--- src/rtl/seg7_scan_driver.sv ---
// seg7_scan_driver
//   Time-multiplexed seven-segment display driver. A load strobe captures a
//   packed hex value, a per-digit decimal-point mask and a leading-zero
//   blanking flag into shadow registers. A divider then steps a digit index
//   every SCAN_DIV cycles. Each cycle the outputs are re-registered from the
//   current index and shadow contents. All display outputs are active-low.
//   Digit 0 is the rightmost digit and is taken from value[3:0].

module seg7_scan_driver #(
    parameter int N_DIGITS = 8,
    parameter int SCAN_DIV = 16
) (
    input  logic                  clk,
    input  logic                  reset,
    input  logic [4*N_DIGITS-1:0] value,
    input  logic [N_DIGITS-1:0]   dp_mask,
    input  logic                  blank_lz,
    input  logic                  load,
    output logic [N_DIGITS-1:0]   AN,
    output logic                  DP,
    output logic [6:0]            A2G
);

    localparam int IDX_W = (N_DIGITS > 1) ? $clog2(N_DIGITS) : 1;
    localparam int DIV_W = $clog2(SCAN_DIV);

    localparam logic [IDX_W-1:0] IDX_LAST = IDX_W'(N_DIGITS - 1);
    localparam logic [DIV_W-1:0] DIV_LAST = DIV_W'(SCAN_DIV - 1);

    // Hex nibble to active-low segments, bit order {a,b,c,d,e,f,g}.
    function automatic logic [6:0] hex_to_seg(input logic [3:0] nib);
        logic [6:0] seg;
        case (nib)
            4'h0:    seg = 7'h01;
            4'h1:    seg = 7'h4F;
            4'h2:    seg = 7'h12;
            4'h3:    seg = 7'h06;
            4'h4:    seg = 7'h4C;
            4'h5:    seg = 7'h24;
            4'h6:    seg = 7'h20;
            4'h7:    seg = 7'h0F;
            4'h8:    seg = 7'h00;
            4'h9:    seg = 7'h04;
            4'hA:    seg = 7'h08;
            4'hB:    seg = 7'h60;
            4'hC:    seg = 7'h31;
            4'hD:    seg = 7'h42;
            4'hE:    seg = 7'h30;
            4'hF:    seg = 7'h38;
            default: seg = 7'h7F;
        endcase
        return seg;
    endfunction

    // Shadow registers. The whole set swaps on one edge, so a digit is never
    // built from a mix of old and new data.
    logic [4*N_DIGITS-1:0] value_q,   value_d;
    logic [N_DIGITS-1:0]   dp_mask_q, dp_mask_d;
    logic                  blank_q,   blank_d;

    // Scan timing.
    logic [DIV_W-1:0]      div_q, div_d;
    logic [IDX_W-1:0]      idx_q, idx_d;

    // Registered display outputs.
    logic [N_DIGITS-1:0]   an_q,  an_d;
    logic                  dp_q,  dp_d;
    logic [6:0]            a2g_q, a2g_d;

    // Per-digit selections derived from idx_q and the shadow.
    logic [3:0]            nib_s;
    logic                  dp_sel_s;
    logic [N_DIGITS-1:0]   lz_s;
    logic                  lz_sel_s;
    logic                  blank_digit_s;

    // Shadow next-state: capture the inputs only on load.
    always_comb begin
        value_d   = value_q;
        dp_mask_d = dp_mask_q;
        blank_d   = blank_q;
        if (load) begin
            value_d   = value;
            dp_mask_d = dp_mask;
            blank_d   = blank_lz;
        end else begin
            value_d   = value_q;
            dp_mask_d = dp_mask_q;
            blank_d   = blank_q;
        end
    end

    // Divider and digit index next-state. The index advances when the divider wraps.
    always_comb begin
        div_d = div_q;
        idx_d = idx_q;
        if (div_q == DIV_LAST) begin
            div_d = {DIV_W{1'b0}};
            if (idx_q == IDX_LAST) begin
                idx_d = {IDX_W{1'b0}};
            end else begin
                idx_d = idx_q + IDX_W'(1);
            end
        end else begin
            div_d = div_q + DIV_W'(1);
            idx_d = idx_q;
        end
    end

    // lz_s[i] is set when nibbles i..N_DIGITS-1 of the shadow are all zero.
    always_comb begin
        logic zero_above;
        zero_above = 1'b1;
        lz_s       = {N_DIGITS{1'b0}};
        for (int i = N_DIGITS - 1; i >= 0; i--) begin
            zero_above = zero_above & (value_q[i*4 +: 4] == 4'h0);
            lz_s[i]    = zero_above;
        end
    end

    // Select the nibble, DP bit and leading-zero flag of the current digit.
    always_comb begin
        nib_s    = 4'h0;
        dp_sel_s = 1'b0;
        lz_sel_s = 1'b0;
        for (int i = 0; i < N_DIGITS; i++) begin
            nib_s    = (idx_q == IDX_W'(i)) ? value_q[i*4 +: 4] : nib_s;
            dp_sel_s = (idx_q == IDX_W'(i)) ? dp_mask_q[i]      : dp_sel_s;
            lz_sel_s = (idx_q == IDX_W'(i)) ? lz_s[i]           : lz_sel_s;
        end
    end

    // Output next-state. Digit 0 is never blanked, so a zero value still shows "0".
    always_comb begin
        an_d          = {N_DIGITS{1'b1}};
        dp_d          = 1'b1;
        a2g_d         = 7'h7F;
        blank_digit_s = blank_q & (idx_q != {IDX_W{1'b0}}) & lz_sel_s;
        for (int i = 0; i < N_DIGITS; i++) begin
            an_d[i] = (idx_q == IDX_W'(i)) ? 1'b0 : 1'b1;
        end
        dp_d = ~dp_sel_s;
        if (blank_digit_s) begin
            a2g_d = 7'h7F;
        end else begin
            a2g_d = hex_to_seg(nib_s);
        end
    end

    // Shadow registers: cleared on reset, loaded on the load strobe.
    always_ff @(posedge clk) begin
        if (reset) begin
            value_q   <= {(4*N_DIGITS){1'b0}};
            dp_mask_q <= {N_DIGITS{1'b0}};
            blank_q   <= 1'b0;
        end else begin
            value_q   <= value_d;
            dp_mask_q <= dp_mask_d;
            blank_q   <= blank_d;
        end
    end

    // Scan divider and digit index. Reset aborts any scan in progress.
    always_ff @(posedge clk) begin
        if (reset) begin
            div_q <= {DIV_W{1'b0}};
            idx_q <= {IDX_W{1'b0}};
        end else begin
            div_q <= div_d;
            idx_q <= idx_d;
        end
    end

    // Display outputs. They are forced dark during reset.
    always_ff @(posedge clk) begin
        if (reset) begin
            an_q  <= {N_DIGITS{1'b1}};
            dp_q  <= 1'b1;
            a2g_q <= 7'h7F;
        end else begin
            an_q  <= an_d;
            dp_q  <= dp_d;
            a2g_q <= a2g_d;
        end
    end

    assign AN  = an_q;
    assign DP  = dp_q;
    assign A2G = a2g_q;

endmodule

--- config.mk ---
export PLATFORM = ihp-sg13g2
export DESIGN_NAME = seg7_scan_driver
export DESIGN_NICKNAME = d
export VERILOG_FILES = /design/src/rtl/seg7_scan_driver.sv
export SDC_FILE = /design/constraint.sdc
export NUM_CORES = 1
export LEC_CHECK = 0
export BUFFER_PORTS_ARGS = -buffer_cell sg13g2_buf_2
export CAP_MARGIN = 20
export CORE_UTILIZATION = 45
export DETAILED_ROUTE_END_ITERATION = 10
export PLACE_DENSITY = 0.68
export SLEW_MARGIN = 20
export SYNTH_ARGS = -nofsm -noshare
export SYNTH_HDL_FRONTEND = slang
export SYNTH_SLANG_ARGS = --single-unit
--- constraint.sdc ---
create_clock -name clk -period 2.6 [get_ports clk]
set_clock_uncertainty 0.15 [all_clocks]
set_input_delay 0.13 -clock clk [delete_from_list [all_inputs] [get_ports clk]]
set_output_delay 0.13 -clock clk [all_outputs]
set_load 0.05 [all_outputs]
Word-level counts from Yosys, hierarchy flattened

Memories as Yosys holds them, arrays and structs flattened. A register that Yosys moved wholly into a read port is not among the register bits.
Index checks and enable logic that the tools add are counted.

ROM bits: 112
Memories kept: 1
Register bits: 57
Logic and storage cells: 73
Output and inout port bits: 16

Equal/unequal tests: 8
Reductions and logical operators: 12
Bitwise gates (word level): 10
$add $sub $neg: 2
Muxes and demuxes: 33

Memories:

| name            | words | width | rd ports | clocked after memory_dff | wr ports | line | RTL |
|---|---|---|---|---|---|---|---|
| (no name shown) | 16    | 7     | 1        | 1                        | 0        | 33   | `case (nib)` |

Operator list:

| operator                                             | count |
|---|---|
| zero test 4 bit                                      | 8 |
| two-way mux 4 bit                                    | 8 |
| two-way mux 1 bit                                    | 24 |
| equality test 3 bit (second input constant)          | 4 |
| AND 1 bit                                            | 9 |
| equality test 3 x 2 -> 1 bit (second input constant) | 2 |
| adder 4 x 1 -> 4 bit (second input constant)         | 1 |
| equality test 4 bit (second input constant)          | 1 |
| OR reduction 2 bit                                   | 2 |
| adder 3 x 1 -> 3 bit (second input constant)         | 1 |
| equality test 3 x 1 -> 1 bit (second input constant) | 1 |
| zero test 3 bit                                      | 1 |
| two-way mux 3 bit                                    | 1 |
| nonzero test 3 bit                                   | 1 |
| NOT 1 bit                                            | 1 |

Logic depth before layout (Yosys ltp)

Gate-level depths: netlist of the first run.

Depth after elaboration: 18
Gate-level depth with buffers: 9

Least setup slack after synthesis of the first run

OpenSTA, ideal clock, no wires.

Path kind: register to register
Start point: register idx_q[1]
End point: register a2g_q[1] (netlist: A2G[1])
Stages on the path, launching flop included: 9
Period minus slack after synthesis: 1.453 ns
Slack: 1.147 ns
Arrival: 1.168 ns
Data required time: 2.315 ns
Cells stage by stage: dfrbpq_1 -> buf_8 -> mux2_1 -> a21o_1 -> a221oi_1 -> buf_8 -> a21oi_2 -> o21ai_1 -> nand3_1

Cells in the longest elaborated chain, start to end: 11

Ends and longest elaborated chain:

| item                            | line     | RTL |
|---|---|---|
| from (decl)                     | 63       | `logic [IDX_W-1:0] idx_q, idx_d;` |
| from (signal assigned)          | 167      | `idx_q <= {IDX_W{1'b0}};` |
| from (signal assigned)          | 170      | `idx_q <= idx_d;` |
| zero test 3 bit                 | 127, 129 |  |
| two-way mux 1 bit (8 in series) | 129      | `lz_sel_s = (idx_q == IDX_W'(i)) ? lz_s[i] : lz_sel_s;` |
| AND 1 bit                       | 138      | `blank_digit_s = blank_q & (idx_q != {IDX_W{1'b0}}) & lz_sel_s;` |
| OR reduction 2 bit (no line)    | --       |  |
| to (decl)                       | 68       | `logic [6:0] a2g_q, a2g_d;` |

Several ways; a longest one is shown, not always the timed one.
A chain may end at the register's enable or synchronous reset.

Final worst setup path of the first run

Start point: register idx_q[0]
End point: register a2g_q[6] (netlist: A2G[6])

The elaborated chain is that of the path after synthesis.

==> results of run 1 <==
cells in the mapped netlist (all sizes together), types with 5 or more instances:
| master | n |
|---|---|
| nand3 | 9 |
| nor2 | 18 |
| dfrbpq | 64 |
| xnor2 | 5 |
| o21ai | 5 |
| nand2b | 44 |
| a221oi | 5 |
| a21o | 6 |
| a21oi | 48 |
| nor4 | 8 |
| nand2 | 56 |
| mux2 | 10 |
| and2 | 5 |
| buf | 24 |
repair_timing:
| action | in CTS | in global routing |
|---|---|---|
| gates resized for setup | 0 | 0 |
| hold buffers | 64 | 0 |
| hold endpoints to repair | 52 | 0 |
routing by layer:
metal,global-route usage,share of wire,wire [µm]
Metal3,0.114,0.42,4870
Metal2,0.197,0.55,6440
Metal4,0,0.034,394
Metal5,0,0.0021,25
layout make-up:
type	instances	area, µm²
fillers	589	4190
tie cells	64	464
flip-flops and latches	64	3140
inverters	4	29.0
multi-input cells	246	2460
clock buffers	17	392
repair buffers	153	1800
cells by family after synthesis:
family	after synthesis
multiplexers	14
XOR/XNOR	7
AND/OR/NAND/NOR	160
AO/OA/AOI/OAI	65
flip-flops	64
other	1
buffers and inverters	28
how the worst min path moves through the flow:
stage | cells past startpoint | from | slack, ns | to
detailed placement | 1 | div_q[0] | 0.15 | div_q[0]
CTS | 4 | load | 0.005 | value_q[0]
finish | 4 | load | 0.04 | value_q[0]
global route | 4 | load | 0.03 | value_q[0]
global placement | 2 | dp_mask_q[3] | 0.15 | dp_mask_q[3]
floorplan | 2 | value[6] | 0.09 | value_q[6]
cell usage in the layout, fill, tap and decap left out, types with 2 or more instances in the layout:
| cell | instances |
|---|---|
| a21o_1 | 6 |
| a21oi_1 | 47 |
| a221oi_1 | 5 |
| and2_1 | 5 |
| and3_1 | 4 |
| buf_1 | 29 |
| buf_2 | 60 |
| buf_8 | 16 |
| dfrbpq_1 | 64 |
| dlygate4sd3_1 | 64 |
| inv_1 | 2 |
| mux2_1 | 10 |
| mux4_1 | 4 |
| nand2_1 | 56 |
| nand2b_1 | 44 |
| nand3_1 | 9 |
| nand3b_1 | 3 |
| nand4_1 | 3 |
| nor2_1 | 17 |
| nor2b_1 | 3 |
| nor3_1 | 3 |
| nor4_1 | 8 |
| o21ai_1 | 5 |
| tiehi | 64 |
| xnor2_1 | 5 |
| xor2_1 | 2 |
report_power, final:
part	internal (mW)	total [mW]	switching (mW)
combinational	0.124	0.223	0.0986
sequential	1.36	1.38	0.0217
clock	0.462	0.725	0.263
flip-flops by register name, indices dropped and copies added (netlist names):
signal     flops
A2G            7
AN             8
DP             1
blank_q        1
div_q          4
dp_mask_q      8
idx_q          3
value_q       32
worst max-delay path: stages, from the launching register on:
cell      delay, ns
dfrbpq_1       0.26
buf_1          0.20
buf_1          0.16
mux2_1         0.18
a21o_1         0.12
a221oi_1       0.24
buf_1          0.20
nor2b_1        0.13
or4_1          0.10
nand4_1        0.08
stage by stage:
stage / instance area, µm² / power, mW / hold WS [ns] / setup slack (ns)
after floorplan: 6360 / 1.50 / 0.0858 / 1.15
after global placement: 6840 / 1.55 / 0.153 / 0.754
after detailed placement: 6840 / 1.56 / 0.153 / 0.689
after CTS: 8280 / 2.35 / 0.00453 / 0.661
after global routing: 8280 / 2.42 / 0.0338 / 0.494
final: 8280 / 2.33 / 0.0442 / 0.645
==> results.toml, run 1 <==
[yosys]
synth_ff_type = "dfrbpq_1"
synthCells = 339
synth_compound_area_frac = 0.109
ys_seq_area_frac = 0.532
synth_area_leaders = "dfrbpq_1, a21oi_1, nand2_1"
synthesis.area_um2 = 5900
synth_seq_cells = 64
synth_cell_type_count = 35
synth_xor_area_frac = 0.0172
synth_simple_gate_area_frac = 0.234
synth_top_cell_by_area = "dfrbpq_1"
avgSynthCellArea_um2 = 17.4
synthMuxAreaShare = 0.0566
synth_comb_area_leader = "simple AND/OR/NAND/NOR gates"
synth.top_cell.area_share = 0.532
yosys_warnings = 1

[placement]
dp_cells = 467
dp_hpwl_mm = 8.22
port_buffers = 59
globalplace.congestion = 0.497

[outcome]
outcome = "finished, violations left"
violations = "max-fanout violations"

[critical_path]
reg2reg_depth = 9
critical_path_arrival_ns = 1.99
critPathLaunchType = "register"
r2r_end = "A2G[6]"
endpoint = "A2G[6]"
worstSetupStartpoint = "idx_q[0]"
r2r_start = "idx_q[0]"
setup.worst_path.class = "register to register"
critPathMaxFanout = 8
critPathCaptureType = "register"
regToRegSetupSlack_ns = 0.65
cp.required_ns = 2.63

[clocking]
cts.sinks = 64
clkLatencyLatePin_ns = 0.33
cts_root_buf = "buf_4"
cts_max_level = 4
cts_max_path_buffers = 2
cts_tree = "done"
clkTransAtPathRegs_ns = 0.03
cts_setup_buffers = 0
numCtsBuffers = 17

[drt]
drtPass1Iterations = 4
first_iter_violations = 181
routed_wl_mm = 11.7
ant_nets = 0
remaining_drc_errors = 0
routedWlPerCell_um = 21.4
vias = 2926
vias_per_cell = 5.34

[finish]
instances_no_fill = 548
areaGrowthSynthToFinish_pct = 40.4
antennaDiodeCount = 0
final_util = 0.664
nets = 594
drive_above_1_share = 0.150

[run]
cap_violations = 0

[floorplan]
die_h_um = 149
start_util = 0.473
chipWidth_um = 149
ioPinCount = 60
rows = 29
die-area_um2 = 22300
core_area_um2 = 12500
tap_cells = 0

[power_and_ir_drop]
ir_drop_v = 0.00572
power_density_nw_per_um2 = 282
p_leak_nw = 323

[timing]
tns_ns = 0
finalCritPeriodShare = 0.752
fanout_violations = 1
setup_viol = 0
slew_headroom = 0.798
grt_setup_unrepaired = "no"
finalCriticalPeriod_ns = 1.95
final_max_slew_viol_count = 0
hold_viol_final = 0
max_freq_ghz = 0.512
worst_pin_slew_ns = 0.506

[grt]
grt_overflow = 0
grt_pass1_vias = 2945
grt_max_degree = 17
antenna_found_initial = 0
track_usage = 0.0755
grt_pass1_wl_mm = 18.7

[min_path]
worstHoldPathType = "input port to register"
Power figures use the tool's default switching activity.
==> run 2, diff against run 1 <==
Clock period 2.6 ns to 1.95 ns, I/O delays scaled along.
==> run 2 against run 1 <==
Net effect: the flow still finishes with violations (max-fanout violations); clock-buffer cell count is the same; non-clock buffer count is 7 lower; maximum frequency grew 12%; via count down 2.3%.
==> results.toml, run 2 (synthesized netlist as in run 1, its figures left out) <==
[outcome]
outcome = "finished, violations left"
violations = "max-fanout violations"

[clocking]
cts.sinks = 64
cts_root_buf = "buf_4"
clkLatencyLatePin_ns = 0.33
cts_max_level = 4
clkTransAtPathRegs_ns = 0.03
cts_setup_buffers = 0
cts_tree = "done"
ctsResizeCount = 0
numCtsBuffers = 17
cts_max_path_buffers = 2

[floorplan]
die-area_um2 = 22300
rows = 29
chipWidth_um = 149
die_h_um = 149
tap_cells = 0
ioPinCount = 60
core_area_um2 = 12500
start_util = 0.473

[finish]
antennaDiodeCount = 0
nFillCells = 622
largest-register = "value_q"
areaGrowthSynthToFinish_pct = 37.8
largest_reg_flops = 32
nets = 587
drive_above_1_share = 0.157
final_area_um2 = 8130
final_util = 0.652
mostFrequentLayoutCells = "dfrbpq_1, tiehi, buf_2"

[timing]
finalCritPeriodShare = 0.897
setup_viol = 0
worst_pin_slew_ns = 0.297
fanout_violations = 1
finalCriticalPeriod_ns = 1.75
grt_setup_unrepaired = "no"
final_max_slew_viol_count = 0
hold_viol_final = 0
tns_ns = 0
slew_headroom = 0.882
max_freq_ghz = 0.572
setup_slack_ns = 0.200

[grt]
grt_use_metal3 = 0.113
gr-usage-metal2 = 0.186
grt_pass1_vias = 2940
metal4_usage = 0.00144
grt_max_degree = 17
antenna_found_initial = 0
grt_pass1_wl_mm = 18.2
grt_busiest_layer = "Metal2"
track_usage = 0.0732
grt_overflow = 0

[drt]
route.metal3.wl_mm = 4.82
routedWlPerCell_um = 20.8
vias = 2860
ant_nets = 0
remaining_drc_errors = 0
wl_metal4_um = 360
drtPass1Iterations = 4
vias_per_cell = 5.29
wl_metal2_mm = 6.07
first_iter_violations = 142
routed_wl_mm = 11.2

[placement]
place_ws_ns = 0.223
dp_hpwl_mm = 8.24
globalplace.congestion = 0.502
port_buffers = 59
placed_cell_area_um2 = 6890

[power_and_ir_drop]
ir_drop_v = 0.00351
p_sw_frac = 0.165
power_density_nw_per_um2 = 381
p_leak_nw = 324
switchingPower_mw = 0.511
p_clk_frac = 0.313
intPower_mw = 2.59
pwr-share-seq = 0.595
comb_power_share = 0.092

[critical_path]
cp.required_ns = 1.98
critPathCaptureType = "register"
critPathLaunchType = "register"
critPathMaxFanout = 8
critical_path_arrival_ns = 1.78
setup.worst_path.class = "register to register"

[min_path]
worstHoldPathType = "input port to register"

[run]
cap_violations = 0
-- run 2: power by group through the flow --
stage | Combinational (mW) | Sequential, mW | Clock, mW
final | 0.284 | 1.84 | 0.970
after global routing | 0.311 | 1.85 | 1.06
after CTS | 0.279 | 1.84 | 0.996
after detailed placement | 0.216 | 1.86 | 0
after global placement | 0.213 | 1.86 | 0
after floorplan | 0.128 | 1.87 | 0
-- run 2: critical path: stages (launching register included) --
cell      delay, ns
dfrbpq_1       0.31
buf_2          0.20
mux2_1         0.18
a21o_1         0.12
a221oi_1       0.15
buf_1          0.18
nor2b_1        0.13
or4_1          0.09
nand4_1        0.09
-- run 2: timing repair --
item	in CTS	in global routing
endpoints found under the hold margin	55	0
setup endpoints to repair	0	0
hold buffers	52	0
-- run 2: layout make-up --
class,instances,area [µm²],area share
multi-input combinational,246,2460,0.303
inverter,4,29.0,0.00357
tie,64,464,0.0572
timing repair buffer,146,1650,0.203
clock buffer,17,392,0.0482
sequential,64,3140,0.386
-- run 2: layer usage --
layer | share of wire | vias up
Metal3 | 0.43 | 49
Metal1 | - | 1550
Metal4 | 0.032 | 0
Metal5 | 0 | -
Metal2 | 0.54 | 1261
-- run 2: final timing paths --
| check | end | cells past startpoint | startpoint | slack (ns) |
|---|---|---|---|---|
| setup / recovery | A2G[6] | 8 | idx_q[0] | 0.20 |
| hold / removal | value_q[1] | 4 | load | 0.05 |
| setup reg to reg | A2G[6] | 8 | idx_q[0] | 0.20 |
| hold reg to reg | dp_mask_q[3] | 2 | dp_mask_q[3] | 0.16 |
-- run 2: per-stage QoR --
| stage | hold WS, ns | std cells | power, mW |
|---|---|---|---|
| 3_5_place_dp | 0.126 | 472 | 2.08 |
| 5_1_grt | 0.0280 | 541 | 3.22 |
| 2_1_floorplan | 0.0533 | 402 | 2.00 |
| 3_3_place_gp | 0.123 | 472 | 2.07 |
| 6_report | 0.0508 | 541 | 3.10 |
| 4_1_cts | 0.0308 | 541 | 3.12 |
